## config.mk

```make
export PLATFORM = ihp-sg13g2
export DESIGN_NAME = mm_seq_ctrl
export DESIGN_NICKNAME = d
export VERILOG_FILES = /design/src/rtl/mm_pkg.sv /design/src/rtl/mm_opbuf.sv /design/src/rtl/mm_seq_ctrl.sv
export SDC_FILE = /design/constraint.sdc
export NUM_CORES = 1
export LEC_CHECK = 0
export ABC_AREA = 1
export BUFFER_PORTS_ARGS = -buffer_cell sg13g2_buf_4
export CAP_MARGIN = 20
export CELL_PAD_IN_SITES_DETAIL_PLACEMENT = 1
export CELL_PAD_IN_SITES_GLOBAL_PLACEMENT = 1
export CORE_MARGIN = 20
export CORE_UTILIZATION = 35
export DETAILED_ROUTE_END_ITERATION = 10
export PLACE_DENSITY = 0.63
export RECOVER_POWER = 25
export SLEW_MARGIN = 30
export SYNTH_ARGS = -nofsm -noshare
export SYNTH_HDL_FRONTEND = slang
export SYNTH_SLANG_ARGS = --single-unit
```

## constraint.sdc

```tcl
create_clock -name CLK -period 4 [get_ports CLK]
set_input_delay 0.2 -clock CLK [delete_from_list [all_inputs] [get_ports CLK]]
set_output_delay 0.2 -clock CLK [all_outputs]
set_load 0.005 [all_outputs]
```

## src/rtl/mm_pkg.sv

```systemverilog
// Shared definitions for the systolic matrix-multiply sequencer.
// Holds the controller state encoding, default element widths and a small
// index-width helper that never returns zero.
package mm_pkg;

    localparam int MM_DW = 8;
    localparam int MM_CW = 16;

    typedef enum logic [2:0] {
        IDLE   = 3'd0,
        CLR    = 3'd1,
        STREAM = 3'd2,
        FLUSH  = 3'd3,
        WAIT   = 3'd4,
        RESULT = 3'd5
    } mm_state_e;

    // Width of an index able to address n entries; a 1-entry space still
    // gets a 1-bit index so port declarations stay legal.
    function automatic int mm_idx_w(input int n);
        return (n > 1) ? $clog2(n) : 1;
    endfunction

endpackage

```

## src/rtl/mm_opbuf.sv

```systemverilog
// Operand buffer: M x M register file of DW-bit elements.
// One element write port (out-of-range coordinates simply match no element
// and are dropped). One combinational read port returning either column
// i_rd_idx (RD_COL=1, element i = mem[i][idx]) or row i_rd_idx (RD_COL=0,
// element j = mem[idx][j]). Contents clear only on reset.
module mm_opbuf
    import mm_pkg::*;
#(
    parameter int M      = 3,
    parameter int DW     = MM_DW,
    parameter int IW     = 2,
    parameter int KW     = 3,
    parameter bit RD_COL = 1'b1
) (
    input  logic            i_clk,
    input  logic            i_rst,
    input  logic            i_wr_en,
    input  logic [IW-1:0]   i_wr_row,
    input  logic [IW-1:0]   i_wr_col,
    input  logic [DW-1:0]   i_wr_data,
    input  logic [KW-1:0]   i_rd_idx,
    output logic [M*DW-1:0] o_rd_data
);

    logic [DW-1:0] r_mem [M][M];

    // Element write; the address compare also filters row/col >= M.
    always_ff @(posedge i_clk or posedge i_rst) begin
        if (i_rst) begin
            for (int r = 0; r < M; r++) begin
                for (int c = 0; c < M; c++) begin
                    r_mem[r][c] <= '0;
                end
            end
        end else if (i_wr_en) begin
            for (int r = 0; r < M; r++) begin
                for (int c = 0; c < M; c++) begin
                    if (i_wr_row == IW'(r) && i_wr_col == IW'(c)) begin
                        r_mem[r][c] <= i_wr_data;
                    end
                end
            end
        end
    end

    // Read port: one mux per output lane, selecting along column or row.
    for (genvar gi = 0; gi < M; gi++) begin : g_rd
        logic [DW-1:0] w_sel;

        // Select lane gi of column/row i_rd_idx.
        always_comb begin
            w_sel = '0;
            for (int r = 0; r < M; r++) begin
                if (i_rd_idx == KW'(r)) begin
                    w_sel = RD_COL ? r_mem[gi][r] : r_mem[r][gi];
                end
            end
        end

        assign o_rd_data[gi*DW +: DW] = w_sel;
    end

endmodule

```

## src/rtl/mm_seq_ctrl.sv

```systemverilog
// Sequencing controller for the M x M systolic matrix-multiply array.
// Buffers A and B from a host port, then on start: clears the array,
// streams M operand beats, flushes the skew with 2M-2 zero beats, waits for
// the array result and hands it to the consumer via valid/ready.
// Registered outputs are computed from the next state so they line up with
// the state they belong to. arr_rdy_out, ld_rdy and done decode the current
// state. Optional busy-cycle counter: define MM_SEQ_PERF_EN.
module mm_seq_ctrl
    import mm_pkg::*;
#(
    parameter int M  = 3,
    parameter int DW = MM_DW,
    parameter int CW = MM_CW
) (
    input  logic                   CLK,
    input  logic                   rst,
    input  logic                   ld_vld,
    output logic                   ld_rdy,
    input  logic                   ld_sel,
    input  logic [mm_idx_w(M)-1:0] ld_row,
    input  logic [mm_idx_w(M)-1:0] ld_col,
    input  logic [DW-1:0]          ld_data,
    input  logic                   start,
    output logic                   busy,
    output logic                   arr_clr,
    output logic [M*DW-1:0]        arr_a,
    output logic [M*DW-1:0]        arr_b,
    output logic                   arr_vld_in,
    input  logic                   arr_rdy_in,
    input  logic                   arr_vld_out,
    output logic                   arr_rdy_out,
    output logic                   res_vld,
    input  logic                   res_rdy,
    output logic                   done,
    output logic [31:0]            perf_cycles
);

    localparam int IW = mm_idx_w(M);
    localparam int KW = mm_idx_w(2 * M);

    // Results come straight from the array, so CW only has to be wide
    // enough for a DW x DW product; reject nonsensical configurations.
    if (CW < 2 * DW) begin : g_cw_chk
        $error("mm_seq_ctrl: CW narrower than a DW x DW product");
    end

    mm_state_e       r_state;
    mm_state_e       w_state_next;
    logic [KW-1:0]   r_cnt;
    logic [KW-1:0]   w_cnt_next;
    logic            w_beat_acc;
    logic            w_ld_wr;
    logic [M*DW-1:0] w_col_a;
    logic [M*DW-1:0] w_row_b;

    logic            r_busy;
    logic            r_clr;
    logic            r_vld_in;
    logic            r_res_vld;
    logic [M*DW-1:0] r_arr_a;
    logic [M*DW-1:0] r_arr_b;

    assign w_beat_acc = r_vld_in && arr_rdy_in;
    assign w_ld_wr    = ld_vld && (r_state == IDLE);

    mm_opbuf #(
        .M(M), .DW(DW), .IW(IW), .KW(KW), .RD_COL(1'b1)
    ) u_buf_a (
        .i_clk    (CLK),
        .i_rst    (rst),
        .i_wr_en  (w_ld_wr && !ld_sel),
        .i_wr_row (ld_row),
        .i_wr_col (ld_col),
        .i_wr_data(ld_data),
        .i_rd_idx (w_cnt_next),
        .o_rd_data(w_col_a)
    );

    mm_opbuf #(
        .M(M), .DW(DW), .IW(IW), .KW(KW), .RD_COL(1'b0)
    ) u_buf_b (
        .i_clk    (CLK),
        .i_rst    (rst),
        .i_wr_en  (w_ld_wr && ld_sel),
        .i_wr_row (ld_row),
        .i_wr_col (ld_col),
        .i_wr_data(ld_data),
        .i_rd_idx (w_cnt_next),
        .o_rd_data(w_row_b)
    );

    // Next state and beat counter; the counter clears on any state change.
    always_comb begin
        w_state_next = r_state;
        w_cnt_next   = r_cnt;
        case (r_state)
            IDLE: begin
                if (start) w_state_next = CLR;
            end
            CLR: begin
                w_state_next = STREAM;
            end
            STREAM: begin
                if (w_beat_acc) begin
                    if (r_cnt == KW'(M - 1)) begin
                        w_state_next = (M > 1) ? FLUSH : WAIT;
                    end else begin
                        w_cnt_next = r_cnt + KW'(1);
                    end
                end
            end
            FLUSH: begin
                if (w_beat_acc) begin
                    if (r_cnt == KW'(2 * M - 3)) begin
                        w_state_next = WAIT;
                    end else begin
                        w_cnt_next = r_cnt + KW'(1);
                    end
                end
            end
            WAIT: begin
                if (arr_vld_out) w_state_next = RESULT;
            end
            RESULT: begin
                if (res_rdy) w_state_next = IDLE;
            end
            default: begin
                w_state_next = IDLE;
            end
        endcase
        if (w_state_next != r_state) w_cnt_next = '0;
    end

    // State and counter registers.
    always_ff @(posedge CLK or posedge rst) begin
        if (rst) begin
            r_state <= IDLE;
            r_cnt   <= '0;
        end else begin
            r_state <= w_state_next;
            r_cnt   <= w_cnt_next;
        end
    end

    // Registered outputs decoded from the upcoming state; during a stall
    // the counter holds, so the same column/row is re-read and stays put.
    always_ff @(posedge CLK or posedge rst) begin
        if (rst) begin
            r_busy    <= 1'b0;
            r_clr     <= 1'b0;
            r_vld_in  <= 1'b0;
            r_res_vld <= 1'b0;
            r_arr_a   <= '0;
            r_arr_b   <= '0;
        end else begin
            r_busy    <= (w_state_next != IDLE);
            r_clr     <= (w_state_next == CLR);
            r_vld_in  <= (w_state_next == STREAM) || (w_state_next == FLUSH);
            r_res_vld <= (w_state_next == RESULT);
            r_arr_a   <= (w_state_next == STREAM) ? w_col_a : '0;
            r_arr_b   <= (w_state_next == STREAM) ? w_row_b : '0;
        end
    end

    assign busy        = r_busy;
    assign arr_clr     = r_clr;
    assign arr_vld_in  = r_vld_in;
    assign res_vld     = r_res_vld;
    assign arr_a       = r_arr_a;
    assign arr_b       = r_arr_b;
    assign ld_rdy      = (r_state == IDLE);
    assign arr_rdy_out = (r_state == RESULT) && res_rdy;
    assign done        = (r_state == RESULT) && res_rdy;

`ifdef MM_SEQ_PERF_EN
    logic [31:0] r_perf;

    // Saturating count of cycles with busy high.
    always_ff @(posedge CLK or posedge rst) begin
        if (rst) begin
            r_perf <= '0;
        end else if (r_busy && (r_perf != 32'hFFFF_FFFF)) begin
            r_perf <= r_perf + 32'd1;
        end
    end

    assign perf_cycles = r_perf;
`else
    assign perf_cycles = '0;
`endif

endmodule

```

==> metrics, run 1 <==
sequential area share after synthesis 58.6%; Synth Instances 993; largest net degree at the start of global routing 9; TAP cells 0; # clock sinks 201; Mapped Area 16800 um2; top_reg_cell synth dfrbpq_1; Initial Util 35.6%; synth cell count leaders nand2_1 (211), dfrbpq_1 (201), o21ai_1 (146); DRC 0; Power Dens Cells 330 nW/um2; DRT antenna net count 0; most common cell in the netlist nand2_1; Final Skew 0.0112 ns; Clk network pwr share 27.1%; RSZ-0062 raised after global routing no; Yosys top cell area share 58.6%; CP startpoint kind flip-flop; placement row count 57; Routed wire per std cell 30.1 um; DP HPWL 26800 um; GRT Residual Overflow 0; Die Area 67100 um2; synthesis-to-finish area growth 15.5%; Via density 6.07; final setup TNS 0 ns; synth top area cells dfrbpq_1 (59%), nand2_1 (9.1%), o21ai_1 (7.9%); final hold vios 0; fin crit period 2.34 ns; run status finished clean; CP Class flip-flop to flip-flop; internal power 0.00497 W; reg2reg setup slack 1.66 ns; CP required 4.17 ns; Worst Hold End arr_clr; P_leak 1740 nW; achievable frequency 428 MHz; 1st-iter DRT viols 311; max-fanout violation count 0; cell taking the most area after synthesis dfrbpq_1; final setup vio count 0; Clk Latency, worst-skew pair 0.31 ns; Routed WL 35000 um; IO Count 107; Pwr Total 0.00640 W; Hold Crit Start start; DIE WIDTH 259 um; Sw Ratio 22.3%; layout cell share with drive strength beyond 1 11.4%; maximum vdd drop 5.01 mV; CP max FO 8; Hold/Removal Path Class input pin to flip-flop; Tightest Pin Transition 0.483 ns; postcts setup bufs 0; post-synthesis cell type count 26; Tcrit/Tclk final 58.4%; first-pass GRT wire length 53700 um; combinational fraction of design power 17.2%; fin nets 1179; Cell Count, Final, Fillers Out 1161; CTS H-Tree Depth 2; vias in the first global route 7624; data arrival time of the worst path 2.51 ns; routed via count 7044; cells on worst reg2reg path 12; clock-pin slew on the worst setup and hold paths 0.03 ns; Max Cap Viol 0; placed insts 1126; Net Sw Power 0.00142 W; RR Endpoint arr_a[19]; Post-CTS Resized 0; CP Capture Type flip-flop; reg-to-reg startpoint arr_vld_in; Metal4 wire len 459 um; Flop pwr share 55.7%; max layer used Metal5; CTS tree built; Final GP Congestion 0.491; initial antenna violation count 0; Metal3 WL 15200 um; flops & latches, synth 201; number of diodes 0; Mapped Avg Cell Area 16.9 um2; Slew Viols, Final 0; hold path depth 3; hold_buf cts 0; Clock Root Buffer buf_8; Num CTS Buffers 31; Overall Global Routing Usage 6.86%; Port Buffers 74; Die Y 259 um; core footprint 47200 um2; YS warnings 1; Detailed Routing Iterations Pass 1 4; max_slew headroom 80.7%; CTS max path bufs 3; Post-Route Utilization 41.1%; Metal2 wire length 19300 um
==> worst max-delay path by stage <==
stage / to / slack, ns / depth (start not counted) / from
2_1_floorplan: arr_a[0] / 0.18 / 1 / rst
3_3_place_gp: arr_a[19] / 1.80 / 13 / arr_vld_in
5_1_grt: arr_a[21] / 1.41 / 14 / arr_vld_in
6_report: arr_a[19] / 1.66 / 12 / arr_vld_in
4_1_cts: arr_a[21] / 1.70 / 12 / arr_vld_in
3_5_place_dp: arr_a[21] / 1.73 / 12 / arr_vld_in
==> layout by cell type, fill, tap and decap left out, types with 4 or more instances in the layout <==
cell type / netlist / routed
nand2_1: 211 / 211
dfrbpq_1: 201 / 201
o21ai_1: 146 / 146
buf_1: 57 / 126
inv_1: 73 / 74
nand3_1: 52 / 52
nor3_1: 51 / 51
dlygate4sd2_1: 0 / 51
tielo: 1 / 32
nor2b_1: 31 / 31
a21oi_1: 29 / 29
buf_16: 3 / 29
nand2_2: 26 / 26
nor2b_2: 22 / 22
buf_4: 8 / 22
a21oi_2: 20 / 20
nor2_1: 10 / 12
nor4_1: 9 / 9
buf_8: 7 / 5
nor2_2: 6 / 4
==> state kept, by name, indices dropped and copies added, names as in the netlist <==
name / count
arr_a: 24
arr_b: 24
arr_clr: 1
arr_vld_in: 1
busy: 1
r_cnt: 3
r_state: 2
res_vld: 1
u_buf_a.r_mem: 72
u_buf_b.r_mem: 72
==> critical path: stages (launching register included) <==
cell and delay, ns:
dfrbpq_1 0.27, nand2_2 0.12, nor2_1 0.15, nor2b_2 0.16, nor3_1 0.05, nor2_2 0.09
nand3_1 0.42, inv_4 0.12, buf_1 0.20, buf_1 0.22, buf_1 0.20, nand3_1 0.11
a21oi_1 0.10
==> cells by family (layout without fill, tap and decap cells) <==
| logic type | after synthesis | in the layout | share of synthesized area [%] |
|---|---|---|---|
| AND/OR/NAND/NOR | 423 | 423 | 21.5 |
| other | 1 | 32 | 0.0432 |
| buffers and inverters | 173 | 310 | 8.67 |
| AO/OA/AOI/OAI | 195 | 195 | 11.2 |
| flip-flops | 201 | 201 | 58.6 |
==> power groups by stage <==
stage / Clock [W] / Combinational, W / Sequential, W
3_3_place_gp: 0 / 0.00111 / 0.00360
2_1_floorplan: 0 / 0.000819 / 0.00358
5_1_grt: 0.00182 / 0.00125 / 0.00360
4_1_cts: 0.00175 / 0.00114 / 0.00358
6_report: 0.00173 / 0.00110 / 0.00356
3_5_place_dp: 0 / 0.00114 / 0.00360
==> final cells by class <==
class | count | area [um2]
Tie cell | 32 | 232
Inverter | 76 | 426
Sequential cell | 201 | 9850
Multi-Input combinational cell | 618 | 5480
Timing Repair Buffer | 199 | 1970
Clock buffer | 34 | 1430
Fill cell | 3206 | 27800
Clock inverter | 1 | 5.44
==> per-stage QoR <==
step	setup WS, ns	hold WS (ns)	cell area (um2)
after floorplan	0.185	0.268	17000
after global placement	1.80	0.277	18000
after detailed placement	1.73	0.281	18000
after CTS	1.70	0.0592	19400
after global routing	1.41	0.0616	19400
final	1.66	0.0805	19400
==> routing by layer <==
layer / track usage [%] / vias to the layer above
Metal5: 0 / -
Metal1: - / 3662
Metal2: 17.2 / 3326
Metal3: 10.8 / 54
Metal4: 0.123 / 2
Note: power is estimated with default switching activity, not from simulation.
==> run 2, diff against run 1 <==
==> constraint.sdc (replaced) <==
create_clock -name CLK -period 2.02 [get_ports CLK]
set_input_delay 0.101 -clock CLK [delete_from_list [all_inputs] [get_ports CLK]]
set_output_delay 0.101 -clock CLK [all_outputs]
set_load 0.005 [all_outputs]
==> metrics, run 2 (synthesized netlist as in run 1, its figures left out) <==
first-pass GRT wire length 55100 um; core footprint 47200 um2; Port Buffers 74; Final Skew 0.00873 ns; CP peak stage delay 0.27 ns; WP depth 12; vias in the first global route 7634; IO Count 107; Setup crit end arr_a[14]; Via density 5.93; data arrival time of the worst path 2.00 ns; cells on worst reg2reg path 12; DRT antenna net count 0; Largest regs u_buf_a.r_mem x72, u_buf_b.r_mem x72; reg2reg setup slack 0.20 ns; final hold vios 0; Pwr Total 0.0128 W; initial antenna violation count 0; P_leak 1740 nW; CP max FO 8; fin nets 1198; Hold Crit Start ld_data[7]; FILL cells 3213; # clock sinks 201; Metal3 WL 15400 um; Routed WL 35800 um; Hold Worst Slack 0.0625 ns; CTS H-Tree Depth 2; final worst-path setup slack 0.198 ns; achievable frequency 549 MHz; max-fanout violation count 0; synthesis-to-finish area growth 16.9%; Setup crit start r_state[0]; fin crit period 1.82 ns; Detailed Routing Iterations Pass 1 4; CTS tree built; Power Dens Cells 654 nW/um2; postcts setup bufs 0; Tightest Pin Transition 0.384 ns; Cell Count, Final, Fillers Out 1180; Die Area 67100 um2; Metal4 wire len 102 um; Initial Util 35.6%; final setup TNS 0 ns; layout cell share with drive strength beyond 1 17.0%; Buffers & Inverters on Critical Path 3; RSZ-0062 raised after global routing no; CTS max path bufs 3; placement row count 57; Final GP Congestion 0.481; CP startpoint kind flip-flop; most frequent cells in the layout nand2_1 (211), dfrbpq_1 (201), o21ai_1 (146), buf_1 (127), buf_4 (81); pre-CTS setup slack 0.220 ns; clock-pin slew on the worst setup and hold paths 0.03 ns; RR Endpoint arr_a[14]; largest net degree at the start of global routing 9; DIE WIDTH 259 um; Post-CTS Resized 0; maximum vdd drop 13.0 mV; CP max stage cell dfrbpq_1; TAP cells 0; CP required 2.20 ns; Overall Global Routing Usage 7.11%; final setup vio count 0; Routed wire per std cell 30.3 um; DP HPWL 27700 um; number of diodes 0; commonest non-fill, non-tap cell in the layout nand2_1; reg-to-reg startpoint r_state[0]; Hold/Removal Path Class input pin to flip-flop; most used cell, CP nand3_1; max_slew headroom 84.7%; Tcrit/Tclk final 90.2%; Max Cap Viol 0; run status finished clean; Clk Latency, worst-skew pair 0.31 ns; Clock Root Buffer buf_8; DRC 0; CP top delay family simple AND/OR/NAND/NOR gates; GRT Residual Overflow 0; Slew Viols, Final 0; Num CTS Buffers 31; CP Capture Type flip-flop; routed via count 6994; Die Y 259 um; placed insts 1144; crit path cell chain nand3_1 -> nor2_1 -> nor2_2 -> nand3_1 -> nand2_2 -> nand2_2 -> nand3_1 -> inv_4 -> buf_4 -> buf_1 -> nand3_1 -> a21oi_1; Metal2 wire length 20300 um; CP Class flip-flop to flip-flop; 1st-iter DRT viols 313
-- run 2: timing repair --
action	4_1_cts	5_1_grt
endpoints found under the hold margin	1	0
endpoints found under the setup margin	0	0
hold buffers	1	0
-- run 2: layout make-up --
type	count	area, um2	area share, %
repair buffers	218	2200	11.2
inverters	76	426	2.17
tie cells	32	232	1.18
clock inverters	1	5.44	0.0277
multi-input cells	618	5490	27.9
clock buffers	34	1430	7.30
flip-flops and latches	201	9850	50.2
-- run 2: worst min path at each step --
stage | to | depth (start not counted)
5_1_grt | u_buf_a.r_mem[7] | 3
3_5_place_dp | u_buf_b.r_mem[21] | 2
3_3_place_gp | u_buf_b.r_mem[24] | 2
6_report | u_buf_a.r_mem[23] | 3
4_1_cts | u_buf_a.r_mem[7] | 3
2_1_floorplan | arr_clr | 2
-- run 2: through the flow --
stage	utilization, %	cell area (um2)
CTS	41.7	19600
global placement	38.6	18200
global route	41.6	19600
finish	41.6	19600
detailed placement	38.6	18200
floorplan	-	17000
-- run 2: power by group --
part	switching (W)	internal [W]
Sequential	0.000323	0.00675
Clock	0.00119	0.00226
Combinational	0.00138	0.000949
Total	0.00289	0.00996
-- run 2: metal layers --
| metal | track usage [%] | vias to the layer above | part of all wire (%) |
|---|---|---|---|
| Metal1 | - | 3701 | - |
| Metal5 | 0 | - | 0 |
| Metal3 | 11.1 | 24 | 43 |
| Metal4 | 0 | 0 | 0.29 |
| Metal2 | 18.0 | 3269 | 57 |
-- run 2: worst register-to-register path, delay by kind of cell, from the launching register on --
kind                   cells  stage delay, ns
buffers and inverters      3            0.45
and+or+nand+nor            8            0.87
AOI/OAI and AO/OA          1            0.09
DFF                        1            0.27
==> run 3, diff against run 2 <==
--- a/config.mk
+++ b/config.mk
@@ -15,6 +15,7 @@
 export DETAILED_ROUTE_END_ITERATION = 10
 export PLACE_DENSITY = 0.63
 export RECOVER_POWER = 25
+export SETUP_SLACK_MARGIN = 0.2
 export SLEW_MARGIN = 30
 export SYNTH_ARGS = -nofsm -noshare
 export SYNTH_HDL_FRONTEND = slang
==> metrics, run 3 (synthesized netlist as in run 1, its figures left out) <==
most used cell, CP nand3_1; DP HPWL 27700 um; reg-to-reg startpoint r_state[0]; run status finished clean; CP max FO 8; Num CTS Buffers 31; Metal3 WL 15300 um; largest net degree at the start of global routing 9; Tightest Pin Transition 0.414 ns; layout cell share with drive strength beyond 1 18.2%; CTS tree built; fin crit period 1.72 ns; Buffers & Inverters on Critical Path 3; achievable frequency 582 MHz; final setup TNS 0 ns; Hold Worst Slack 0.0622 ns; Metal2 GRT Util 18.0%; commonest non-fill, non-tap cell in the layout nand2_1; synthesis-to-finish area growth 17.2%; max_slew headroom 83.5%; first-pass GRT wire length 55100 um; GR Metal3 Demand/Resource 11.1%; core footprint 47200 um2; fin nets 1199; final hold vios 0; TAP cells 0; CP Capture Type flip-flop; data arrival time of the worst path 1.89 ns; Routed wire per std cell 30.3 um; placement row count 57; Detailed Routing Iterations Pass 1 4; CP required 2.19 ns; Die Area 67100 um2; WP depth 13; cells on worst reg2reg path 13; # clock sinks 201; Via density 5.94; Clk Latency, worst-skew pair 0.31 ns; routed via count 7012; clock-pin slew on the worst setup and hold paths 0.03 ns; CTS H-Tree Depth 2; Initial Util 35.6%; Clock Root Buffer buf_8; Routed WL 35800 um; Metal2 wire length 20300 um; CP startpoint kind flip-flop; RSZ-0062 raised after global routing yes; number of diodes 0; hold path depth 3; Overall Global Routing Usage 7.11%; CP top delay family simple AND/OR/NAND/NOR gates; initial antenna violation count 0; Slew Viols, Final 0; Port Buffers 74; Hold Crit Start ld_data[7]; Metal4 wire len 130 um; max-fanout violation count 0; DRC 0; Setup crit start r_state[0]; P_leak 1730 nW; DIE WIDTH 259 um; Final Cell Area 19700 um2; Largest regs u_buf_a.r_mem x72, u_buf_b.r_mem x72; crit path cell chain nand3_1 -> nor2_2 -> nor2_2 -> nand3_1 -> nand2_2 -> nand2_2 -> nand3_1 -> buf_4 -> buf_1 -> buf_1 -> nor3_1 -> nor2b_1 -> a21oi_1; Tcrit/Tclk final 85.1%; CP Class flip-flop to flip-flop; 1st-iter DRT viols 318; Final GP Congestion 0.481; Die Y 259 um; CP peak stage delay 0.27 ns; CTS max path bufs 3; final setup vio count 0; most frequent cells in the layout nand2_1 (209), dfrbpq_1 (200), o21ai_1 (146), buf_1 (121), buf_4 (82); Max Cap Viol 0; IO Count 107; routing usage on Metal4 0%; Power Dens Cells 654 nW/um2; CP max stage cell dfrbpq_1; Hold/Removal Path Class input pin to flip-flop; DRT antenna net count 0; busiest grt layer Metal2; Final Skew 0.00764 ns; GRT Residual Overflow 0; Post-DP Area 18200 um2; vias in the first global route 7634; maximum vdd drop 9.15 mV
[run 3: area by class of cell]
| cell class | count | area [um2] |
|---|---|---|
| clock buffer | 34 | 1430 |
| clock inverter | 1 | 5.44 |
| fill | 3208 | 27500 |
| inverter | 76 | 426 |
| multi-input combinational | 618 | 5520 |
| sequential | 201 | 9850 |
| tie | 32 | 232 |
| timing repair buffer | 219 | 2230 |
[run 3: what timing repair did]
action,CTS,global route
hold buffers,1,0
setup endpoints to repair,3,45
endpoints found under the hold margin,1,0
gates resized for setup,1,12
setup buffers,0,1
[run 3: power breakdown]
| part | internal (W) | switching, W | total [W] |
|---|---|---|---|
| registers | 0.00676 | 0.000322 | 0.00708 |
| logic | 0.000963 | 0.00139 | 0.00235 |
| clock network | 0.00226 | 0.00118 | 0.00344 |
| total | 0.00997 | 0.00290 | 0.0129 |
[run 3: worst min-delay path: cells and delay by family]
family          cells  cell delay [ns]
buf+inv             2             0.15
compound gates      1             0.08
[run 3: per-layer routing]
layer / up-vias / share of wire, %
Metal1: 3706 / -
Metal2: 3278 / 57
Metal3: 28 / 43
Metal4: 0 / 0.36
Metal5: - / 0
[run 3: metrics by stage]
step | power, W | setup WS [ns] | instances | util (%)
2_1_floorplan | 0.00865 | 0.659 | 1024 | -
3_3_place_gp | 0.00943 | 0.228 | 1144 | 38.6
3_5_place_dp | 0.00948 | 0.220 | 1144 | 38.6
4_1_cts | 0.0129 | 0.216 | 1180 | 41.7
5_1_grt | 0.0134 | 0.165 | 1181 | 41.8
6_report | 0.0129 | 0.302 | 1181 | 41.8
[run 3: final timing paths]
check,end,slack [ns]
setup / recovery,arr_a[19],0.30
hold / removal,u_buf_a.r_mem[7],0.06
setup reg to reg,arr_a[19],0.30
hold reg to reg,u_buf_b.r_mem[31],0.29
max in group asynchronous,res_vld,0.89
min in group asynchronous,u_buf_a.r_mem[3],0.50
